File: config.mk
export PLATFORM = asap7
export DESIGN_NAME = timer_cmd_tx
export DESIGN_NICKNAME = d
export VERILOG_FILES = /design/src/rtl/timer_cmd_tx.sv
export SDC_FILE = /design/constraint.sdc
export NUM_CORES = 1
export LEC_CHECK = 0
export ABC_AREA = 1
export ABC_CLOCK_PERIOD_IN_PS = 370
export BUFFER_PORTS_ARGS = -buffer_cell BUFx2_ASAP7_75t_R
export CORE_MARGIN = 1.2
export CORE_UTILIZATION = 48
export CORNER = TC
export DETAILED_ROUTE_END_ITERATION = 6
export HOLD_SLACK_MARGIN = 8.0
export PLACE_DENSITY = 0.73
export SLEW_MARGIN = 40
export SYNTH_ARGS = -nofsm -noshare
export SYNTH_HDL_FRONTEND = slang
export SYNTH_SLANG_ARGS = --single-unit
File: constraint.sdc
# times in ps, capacitances in fF
create_clock -name clk -period 370 [get_ports clk]
set_clock_uncertainty 5 [all_clocks]
set_input_delay 37 -clock clk [delete_from_list [all_inputs] [get_ports clk]]
set_output_delay 37 -clock clk [all_outputs]
set_load 2 [all_outputs]
File: src/rtl/timer_cmd_tx.sv
// Serialises {PREAMBLE, delay} MSB-first on data, then waits for done and acks it.
// First bit one cycle after start is accepted; start is only taken when ready (IDLE), ignored while busy.
module timer_cmd_tx #(
    parameter logic [3:0] PREAMBLE = 4'b1101,
    parameter int         DELAY_W  = 4,
    parameter int         TO_W     = 16,
    parameter logic [TO_W-1:0] TIMEOUT = 16'd20000
) (
    input  logic               clk,
    input  logic               reset_n,
    input  logic               start,
    input  logic [DELAY_W-1:0] delay,
    input  logic               done,
    output logic               data,
    output logic               ack,
    output logic               ready,
    output logic               busy,
    output logic               timeout_err
);

    localparam int FRAME_W = 4 + DELAY_W;
    localparam int MAXB    = (DELAY_W > 4) ? DELAY_W : 4;
    localparam int CNT_W   = $clog2(MAXB);

    typedef enum logic [2:0] {
        IDLE      = 3'd0,
        PRE       = 3'd1,
        PAY       = 3'd2,
        WAIT_DONE = 3'd3,
        ACK       = 3'd4
    } state_t;

    state_t             state_q, state_d;
    logic [FRAME_W-1:0] sr_q, sr_d;
    logic [CNT_W-1:0]   bit_cnt_q, bit_cnt_d;
    logic [TO_W-1:0]    to_cnt_q, to_cnt_d;
    logic               data_q, data_d;
    logic               ack_q, ack_d;
    logic               to_err_q, to_err_d;
    logic [FRAME_W-1:0] frame;

    assign frame = {PREAMBLE, delay};

    always_comb begin
        state_d   = state_q;
        sr_d      = sr_q;
        bit_cnt_d = bit_cnt_q;
        to_cnt_d  = to_cnt_q;
        data_d    = 1'b0;
        ack_d     = 1'b0;
        to_err_d  = 1'b0;
        case (state_q)
            IDLE: begin
                if (start) begin
                    // The MSB goes straight to data; the register keeps the rest.
                    data_d    = frame[FRAME_W-1];
                    sr_d      = frame << 1;
                    bit_cnt_d = '0;
                    state_d   = PRE;
                end
            end
            PRE: begin
                data_d = sr_q[FRAME_W-1];
                sr_d   = sr_q << 1;
                if (bit_cnt_q == CNT_W'(3)) begin
                    bit_cnt_d = '0;
                    state_d   = PAY;
                end else begin
                    bit_cnt_d = bit_cnt_q + CNT_W'(1);
                end
            end
            PAY: begin
                if (bit_cnt_q == CNT_W'(DELAY_W - 1)) begin
                    to_cnt_d = '0;
                    state_d  = WAIT_DONE;
                end else begin
                    data_d    = sr_q[FRAME_W-1];
                    sr_d      = sr_q << 1;
                    bit_cnt_d = bit_cnt_q + CNT_W'(1);
                end
            end
            WAIT_DONE: begin
                // done beats the timeout when both land on the same edge.
                if (done) begin
                    ack_d   = 1'b1;
                    state_d = ACK;
                end else if (to_cnt_q == TIMEOUT - TO_W'(1)) begin
                    to_err_d = 1'b1;
                    state_d  = IDLE;
                end else begin
                    to_cnt_d = to_cnt_q + TO_W'(1);
                end
            end
            ACK: begin
                if (done) begin
                    ack_d = 1'b1;
                end else begin
                    state_d = IDLE;
                end
            end
            default: state_d = IDLE;
        endcase
    end

    always_ff @(posedge clk or negedge reset_n) begin
        if (!reset_n) begin
            state_q   <= IDLE;
            sr_q      <= '0;
            bit_cnt_q <= '0;
            to_cnt_q  <= '0;
            data_q    <= 1'b0;
            ack_q     <= 1'b0;
            to_err_q  <= 1'b0;
        end else begin
            state_q   <= state_d;
            sr_q      <= sr_d;
            bit_cnt_q <= bit_cnt_d;
            to_cnt_q  <= to_cnt_d;
            data_q    <= data_d;
            ack_q     <= ack_d;
            to_err_q  <= to_err_d;
        end
    end

    assign data        = data_q;
    assign ack         = ack_q;
    assign timeout_err = to_err_q;
    assign ready       = (state_q == IDLE);
    assign busy        = (state_q != IDLE);

endmodule

# Word level (Yosys, flattened, before mapping)
# Cells that the tools add are included.
[op_classes]
add_sub_neg = 2
multipliers = 0
div = 0
order_cmp = 0
eq_ne = 14
shifts = 0
muxes = 26
bitwise = 0
reduce_logical = 8
[ops]
columns = ["cell", "n"]
rows = [
  ["16-bit 2-to-1 mux", 3],
  ["16-bit one-hot mux with 2 select lines", 1],
  ["8-bit one-hot mux with 3 select lines", 1],
  ["3-bit 2-to-1 mux", 6],
  ["16-bit by 1-bit adder with 16-bit output, second input constant", 1],
  ["16-bit by 15-bit equality test with 1-bit output, second input constant", 1],
  ["8-bit 2-to-1 mux", 2],
  ["3-bit one-hot mux with 5 select lines", 1],
  ["2-bit inequality test, second input constant", 7],
  ["1-bit 2-to-1 mux", 7],
  ["3-bit by 2-bit equality test with 1-bit output, second input constant", 2],
  ["2-bit 2-to-1 mux", 3],
  ["2-bit one-hot mux with 3 select lines", 1],
  ["3-bit nonzero test", 2],
  ["5-bit AND reduction", 1],
  ["4-bit AND reduction", 1],
  ["3-bit by 1-bit equality test with 1-bit output, second input constant", 1],
  ["3-bit equality test, second input constant", 1],
  ["3-bit logical NOT", 1],
  ["3-bit inequality test, second input constant", 1],
  ["1-bit one-hot mux with 3 select lines", 1],
  ["3-bit AND reduction", 1],
  ["2-bit by 1-bit adder with 2-bit output, second input constant", 1],
  ["2-bit equality test, second input constant", 1],
  ["2 further kinds", 2],
]
[word_totals]
reg_bits = 32
latchBits = 0
ramBits = 0
mem_bits_ro = 0
inputBits = 8
output_inout_bits = 5
n_memories = 0

# Depth between registers and ports, before layout
# Gate-level depths: netlist of the first run.
[depth]
ltp_word = 4
depth_mapped = 9
ltp_nobuf = 8

# Worst setup path before layout of the first run
# Ideal clock, no wire load.
[synth_timing]
path_kind = "register to register"
startpoint = "register state_q[2]"
endpoint = "register to_cnt_q[11]"
arrival_ps = 273.1
required_ps = 338.6
setup_slack_ps = 65.6
path_stages_with_launch = 9
n_path_buf = 0
cell_sequence = "DFFASRHQNx1 -> INVx2 -> NOR2x2 -> NAND2x2 -> NOR2x2 -> NOR2x2 -> AOI21x1 -> INVx6 -> OAI21x1"
[synth_between]
elab_chain_cells = 3
word_cells_on_any_way = 8
[synth_rtl]
columns = ["element", "line", "rtl"]
rows = [
  ["start, declared", "33", "state_t state_q, state_d;"],
  ["start signal, assigned", "115", "state_q <= state_d;"],
  ["3-bit by 2-bit equality test with 1-bit output", "52", "case (state_q)"],
  ["2-bit inequality test (no source line) or 2-bit nonzero test (tied branches)", "--", ""],
  ["4-bit AND reduction (no source line)", "--", ""],
  ["end signal, assigned", "118", "to_cnt_q <= to_cnt_d;"],
  ["end, declared", "36", "logic [TO_W-1:0] to_cnt_q, to_cnt_d;"],
]
# Several ways; a longest one is shown, not always the timed one.
# A chain may end at the register's enable or synchronous reset.

# Final worst setup path of the first run
[layout_timing]
startpoint = "register to_cnt_q[9]"
endpoint = "register to_cnt_q[10]"
[layout_between]
elab_chain_cells = 4
word_cells_on_any_way = 7
[layout_rtl]
columns = ["element", "line", "rtl"]
rows = [
  ["16-bit by 1-bit adder with 16-bit output", "91", "to_cnt_d = to_cnt_q + TO_W'(1);"],
  ["16-bit 2-to-1 mux", "87", "end else if (to_cnt_q == TIMEOUT - TO_W'(1)) begin"],
  ["16-bit 2-to-1 mux", "84", "if (done) begin"],
  ["16-bit one-hot mux with 2 select lines", "52", ""],
]
# Several ways; a longest one is shown, not always the timed one. The select of a mux whose other input is x is not followed.

==> results.sh, run 1 <==
export IMPL_status="finished, final reports clean"
export IMPL_layout_area_overhead_vs_synth_pct=15.95
export IMPL_powerDensity_nw_per_um2=14910
export IMPL_grt_pass1_wl_um=868
export IMPL_cts_buffers=5
export IMPL_gr_total_overflow=0
export IMPL_swShare_pct=49.38
export IMPL_rr_worst_depth=8
export IMPL_irDropWorstVdd_uv=3921
export IMPL_seq_area_frac_synth_pct=37.93
export IMPL_core_um2=62.58
export IMPL_holdPathStages=3
export IMPL_dieWidth_um=10.43
export IMPL_ys_ff_latch=31
export IMPL_cts_setup_buffers=0
export IMPL_async_flop_share_pct=100.0
export IMPL_ys_warn_count=1
export IMPL_tns_ps=0
export IMPL_start_util_pct=49.51
export IMPL_clk_pin_slew_ps=35
export IMPL_ys_types=25
export IMPL_initialDrtViolationCount=67
export IMPL_power_frac_clock_pct=12.3
export IMPL_power_leakage_nw=23.66
export IMPL_hold_viol=0
export IMPL_startpoint_type="flip-flop"
export IMPL_cts_root_buf="BUFx2"
export IMPL_rsz0062_at_grt="false"
export IMPL_wl_per_cell_um=1.418
export IMPL_fmax_mhz=3314
export IMPL_grt_use_total_pct=6.036
export IMPL_clk_latency_ps=53
export IMPL_postRouteAntennaNets=0
export IMPL_crit_path_max_fanout=9
export IMPL_detail_route_first_pass_iterations=4
export IMPL_timing_final_crit_share_pct=81.55
export IMPL_cap_violations=0
export IMPL_gp_congestion=0.5133
export IMPL_synth_flop_cell="DFFASRHQNx1"
export IMPL_yosysTopAreaCell="DFFASRHQNx1"
export IMPL_grt_max_degree=32
export IMPL_path_class="flip-flop to flip-flop"
export IMPL_netlist_area_leader_share_pct=37.93
export IMPL_row_count=29
export IMPL_placed_area_um2=34.74
export IMPL_seqPwrFrac_pct=34.0
export IMPL_p_int_w=0.0002711
export IMPL_netlist_top_cells_count="NAND2x1 (42), OAI21x1 (37), NOR2x1 (34), DFFASRHQNx1 (31), INVx1 (26)"
export IMPL_cts_tree="built"
export IMPL_synth_area_leaders="DFFASRHQNx1 (38%), OAI21x1 (14%), NAND2x1 (12%)"
export IMPL_drcViolationCount=0
export IMPL_vias=2042
export IMPL_io_pins=13
export IMPL_antenna_cells=0
export IMPL_whs_ps=11.22
export IMPL_min_path_type="input pin to flip-flop"
export IMPL_nets=298
export IMPL_avgSynthCellArea_um2=0.1307
export IMPL_required_ps=397
export IMPL_syn_inst=237
export IMPL_via_per_inst=5.851
export IMPL_p_switching_w=0.0002644
export IMPL_tightest_slew_ps=136.1
export IMPL_maxSlewHeadroom_pct=57.46
export IMPL_drive_gt1_share_pct=18.56
export IMPL_crit_path_end_kind="flip-flop"
export IMPL_rr_startpoint="to_cnt_q[9]"
export IMPL_numPortBuffers=12
export IMPL_combPwrFrac_pct=53.7
export IMPL_hpwl_um=385.6
export IMPL_stdcell_area_um2=35.93
export IMPL_netlist_area_um2=30.98
export IMPL_critical_path_arrival_ps=329
export IMPL_h_tree_depth=2
export IMPL_die_area_um2=108.9
export IMPL_setup_viol=0
export IMPL_routed_wl_um=495
export IMPL_slew_violations=0
export IMPL_timing_final_crit_period_ps=301.7
export IMPL_hp_start="start"
export IMPL_clockBufferDepth=2
export IMPL_startpoint="to_cnt_q[9]"
export IMPL_clock_sinks=31
export IMPL_holdPathEnd="data"
export IMPL_yosysMostFrequentCell="NAND2x1"
export IMPL_reg2reg_to="to_cnt_q[10]"
export IMPL_grt_pass1_vias=1935
export IMPL_reg2reg_setup_slack_ps=68
export IMPL_die_height_um=10.43
metal layers:
metal | share of wire, % | wire length (µm) | global-route usage [%] | vias to the layer above
M1 | - | - | - | 827
M2 | 41 | 203 | 14.07 | 1130
M3 | 50 | 246 | 11.78 | 72
M4 | 6.1 | 30 | 1.507 | 13
M5 | 3.0 | 15 | 2.059 | 0
M6 | 0 | 0 | 0 | 0
M7 | 0 | 0 | 0 | -
cells by family (layout without fill, tap and decap cells):
kind of cell / after synthesis / count (layout) / share of synthesized area [%]
compound gates: 64 / 64 / 23.44
xor+xnor: 5 / 5 / 2.588
buf+inv: 37 / 61 / 6.353
flops: 31 / 31 / 37.93
other cells: 1 / 31 / 0.1412
simple gates: 99 / 99 / 29.55
layout make-up:
type                            instances  area, µm²
Clock buffer                            6     0.5686
Clock inverter                          2     0.1750
Fill cell                             351      26.65
Inverter                               31      1.502
Multi-Input combinational cell        168      17.22
Sequential cell                        31      11.75
Tap cell                               58      1.691
Tie cell                               31      1.356
Timing Repair Buffer                   22      1.662
per-stage QoR:
| step | total power, W | cells | utilization [%] | setup WS (ps) |
|---|---|---|---|---|
| 2_1_floorplan | 0.0004373 | 267 | - | 65.56 |
| 3_3_place_gp | 0.0004708 | 335 | 55.52 | 73.47 |
| 3_5_place_dp | 0.0004727 | 335 | 55.52 | 69.31 |
| 4_1_cts | 0.0005379 | 347 | 57.18 | 67.40 |
| 5_1_grt | 0.0005608 | 349 | 57.41 | 51.74 |
| 6_report | 0.0005355 | 349 | 57.41 | 68.28 |
worst max-delay path by stage:
stage,end,cells past startpoint
after floorplan,to_cnt_q[11],8
after global placement,to_cnt_q[15],8
after detailed placement,to_cnt_q[15],8
after CTS,to_cnt_q[9],8
after global routing,to_cnt_q[9],8
final,to_cnt_q[10],8
state kept, by name, indices dropped and copies added (netlist names):
register	cells
data	1
state_q	3
bit_cnt_q	2
to_cnt_q	16
ack	1
sr_q	7
timeout_err	1
power groups by stage:
stage | registers [W] | clock network, W | logic [W]
6_report | 0.000182 | 0.0000661 | 0.000287
2_1_floorplan | 0.000173 | 0 | 0.000265
3_5_place_dp | 0.000186 | 0 | 0.000287
4_1_cts | 0.000183 | 0.0000669 | 0.000288
5_1_grt | 0.000186 | 0.0000702 | 0.000305
3_3_place_gp | 0.000185 | 0 | 0.000286
cells in the final DEF (no fill, tap or decap):
cell and count:
AND2x2 6, AND2x4 1, AND3x1 8, AO21x1 11
AOI21x1 9, AOI22x1 2, BUFx10 1, BUFx2 23
BUFx3 4, DFFASRHQNx1 31, INVx1 26, INVx2 3
INVx3 2, INVx5 1, INVx6 1, NAND2x1 42
NAND2x2 1, NAND3x1 1, NOR2x1 34, NOR2x2 4
NOR3x1 1, OA21x2 2, OAI21x1 37, OAI22x1 3
OR3x1 1, TIEHIx1 31, XOR2x2 5
what timing repair did:
item | in CTS | in global routing
hold buffers | 4 | 2
resized for setup | 0 | 0
endpoints found under the hold margin | 35 | 2
critical path, cell delays in order (launching register included):
cell         delay (ps)
DFFASRHQNx1          90
INVx1                19
NAND2x1              15
NOR2x1               16
NAND2x1              26
OAI21x1              40
INVx2                38
OAI21x1              20
OAI21x1              10
Power figures use the tool's default switching activity.
==> run 2, diff against run 1 <==
--- a/config.mk
+++ b/config.mk
@@ -6,7 +6,7 @@
 export NUM_CORES = 1
 export LEC_CHECK = 0
 export ABC_AREA = 1
-export ABC_CLOCK_PERIOD_IN_PS = 370
+export ABC_CLOCK_PERIOD_IN_PS = 288
 export BUFFER_PORTS_ARGS = -buffer_cell BUFx2_ASAP7_75t_R
 export CORE_MARGIN = 1.2
 export CORE_UTILIZATION = 48
==> constraint.sdc (replaced) <==
# times in ps, capacitances in fF
create_clock -name clk -period 288 [get_ports clk]
set_clock_uncertainty 5 [all_clocks]
set_input_delay 28.8 -clock clk [delete_from_list [all_inputs] [get_ports clk]]
set_output_delay 28.8 -clock clk [all_outputs]
set_load 2 [all_outputs]
==> results.sh, run 2 (synthesized netlist as in run 1, its figures left out) <==
export IMPL_dp_cells=354
export IMPL_seqCellArea_um2=11.75
export IMPL_cap_violations=0
export IMPL_h_tree_depth=2
export IMPL_gp_congestion=0.5237
export IMPL_critical_path_arrival_ps=317
export IMPL_vias=2158
export IMPL_holdPathEnd="data"
export IMPL_clk_latency_ps=52
export IMPL_die_height_um=10.43
export IMPL_min_path_type="input pin to flip-flop"
export IMPL_powerDensity_nw_per_um2=19220
export IMPL_core_um2=62.58
export IMPL_hpwl_um=385.5
export IMPL_rr_startpoint="state_q[2]"
export IMPL_swShare_pct=47.17
export IMPL_multi_input_area_um2=17.22
export IMPL_power_frac_clock_pct=12.5
export IMPL_grt_pass1_wl_um=857
export IMPL_fin_cells=370
export IMPL_reg2reg_setup_slack_ps=13
export IMPL_irDropWorstVdd_uv=4600
export IMPL_dieWidth_um=10.43
export IMPL_largest_reg_flops=16
export IMPL_detail_route_first_pass_iterations=3
export IMPL_reg2reg_to="to_cnt_q[8]"
export IMPL_crit_path_end_kind="flip-flop"
export IMPL_wl_m4_um=30
export IMPL_routed_wl_um=499
export IMPL_hp_start="start"
export IMPL_whs_ps=11.06
export IMPL_grt_pass1_vias=1933
export IMPL_postRouteAntennaNets=0
export IMPL_cts_buffers=5
export IMPL_combPwrFrac_pct=57.4
export IMPL_holdPathStages=4
export IMPL_final_common_cell="NAND2x1"
export IMPL_cp_num_cells=8
export IMPL_rr_worst_depth=8
export IMPL_wl_m2_um=211
export IMPL_clk_pin_slew_ps=33
export IMPL_cts_root_buf="BUFx2"
export IMPL_p_switching_w=0.0003432
export IMPL_p_int_w=0.0003844
export IMPL_tightest_slew_ps=124.9
export IMPL_worst_path_most_repeated_cell="BUFx3"
export IMPL_cp_top_family="buffers and inverters"
export IMPL_cts_setup_buffers=0
export IMPL_critPathSlowestCell="DFFASRHQNx1"
export IMPL_grt_max_degree=29
export IMPL_largest_register="to_cnt_q"
export IMPL_drive_gt1_share_pct=24.04
export IMPL_slew_violations=0
export IMPL_clockBufferDepth=2
export IMPL_row_count=29
export IMPL_seqPwrFrac_pct=30.1
export IMPL_timing_final_crit_period_ps=275.1
export IMPL_gr_total_overflow=0
export IMPL_layout_area_overhead_vs_synth_pct=22.21
export IMPL_grt_use_total_pct=5.997
export IMPL_drcViolationCount=0
export IMPL_fmax_mhz=3635
export IMPL_die_area_um2=108.9
export IMPL_path_buf_inv=4
export IMPL_final_cell_mix="NAND2x1 (42), OAI21x1 (37), NOR2x1 (34)"
export IMPL_setup_viol=0
export IMPL_via_per_inst=5.832
export IMPL_initialDrtViolationCount=22
export IMPL_cp_cell_sequence="INVx2 -> NOR2x2 -> NAND2x2 -> BUFx3 -> INVx1 -> AOI21x1 -> BUFx3 -> OAI22x1"
export IMPL_postLayoutSetupSlackWorst_ps=12.91
export IMPL_power_leakage_nw=27.50
export IMPL_timing_final_crit_share_pct=95.52
export IMPL_status="finished, final reports clean"
export IMPL_startpoint_type="flip-flop"
export IMPL_wl_m3_um=244
export IMPL_pre_cts_slack_ps=16.46
export IMPL_n_fill_cell=337
export IMPL_wl_per_cell_um=1.349
export IMPL_crit_path_max_fanout=7
export IMPL_path_class="flip-flop to flip-flop"
export IMPL_rsz0062_at_grt="false"
export IMPL_required_ps=330
export IMPL_nets=319
export IMPL_cts_tree="built"
export IMPL_clock_sinks=31
export IMPL_io_pins=13
export IMPL_reg_top3="to_cnt_q x16, sr_q x7, state_q x3"
export IMPL_critPathMaxStageDelay_ps=84
export IMPL_start_util_pct=49.51
export IMPL_antenna_cells=0
export IMPL_maxSlewHeadroom_pct=60.97
export IMPL_numPortBuffers=12
export IMPL_hold_viol=0
==> run 2: through the flow <==
step / setup TNS, ps / utilization, % / total power, W / instance area (µm²)
2_1_floorplan: -112.3 / - / 0.0005615 / 32.29
3_3_place_gp: 0 / 58.27 / 0.0006346 / 36.46
3_5_place_dp: 0 / 58.27 / 0.0006374 / 36.46
4_1_cts: 0 / 60.51 / 0.0007288 / 37.86
5_1_grt: 0 / 60.51 / 0.0007558 / 37.86
6_report: 0 / 60.51 / 0.0007276 / 37.86
==> run 2: layer usage <==
metal / vias up / GRT usage [%] / share of wire [%]
M7: - / 0 / 0
M4: 15 / 1.801 / 6.0
M1: 869 / - / -
M3: 86 / 11.55 / 49
M2: 1188 / 14.27 / 42
M6: 0 / 0 / 0
M5: 0 / 1.602 / 2.6
==> run 2: final cells by class <==
cell class,instances,area share [%]
clock buffers,7,1.964
clock inverters,1,0.1925
tie cells,31,3.581
inverters,31,3.966
repair buffers,43,9.318
multi-input cells,168,45.48
well taps,58,4.467
flip-flops and latches,31,31.04
==> run 2: what timing repair did <==
| item | in CTS | in global routing |
|---|---|---|
| hold buffers | 8 | 0 |
| endpoints found under the hold margin | 38 | 0 |
| resized for setup | 0 | 0 |
==> run 2: worst max-delay path by stage <==
stage	start	to
4_1_cts	state_q[2]	to_cnt_q[8]
2_1_floorplan	state_q[2]	to_cnt_q[11]
6_report	state_q[2]	to_cnt_q[8]
5_1_grt	state_q[2]	to_cnt_q[8]
3_5_place_dp	state_q[0]	sr_q[2]
3_3_place_gp	state_q[0]	sr_q[4]
==> run 2: worst reg2reg max path: stages, from the launching register on <==
cell and delay, ps:
DFFASRHQNx1 84, INVx2 20, NOR2x2 16, NAND2x2 21, BUFx3 28, INVx1 16
AOI21x1 31, BUFx3 36, OAI22x1 15
==> run 2: power by group through the flow <==
stage | registers, W | logic (W) | clock network (W)
3_5_place_dp | 0.000222 | 0.000415 | 0
6_report | 0.000219 | 0.000418 | 0.0000910
5_1_grt | 0.000223 | 0.000438 | 0.0000948
4_1_cts | 0.000219 | 0.000419 | 0.0000913
3_3_place_gp | 0.000222 | 0.000413 | 0
2_1_floorplan | 0.000222 | 0.000340 | 0
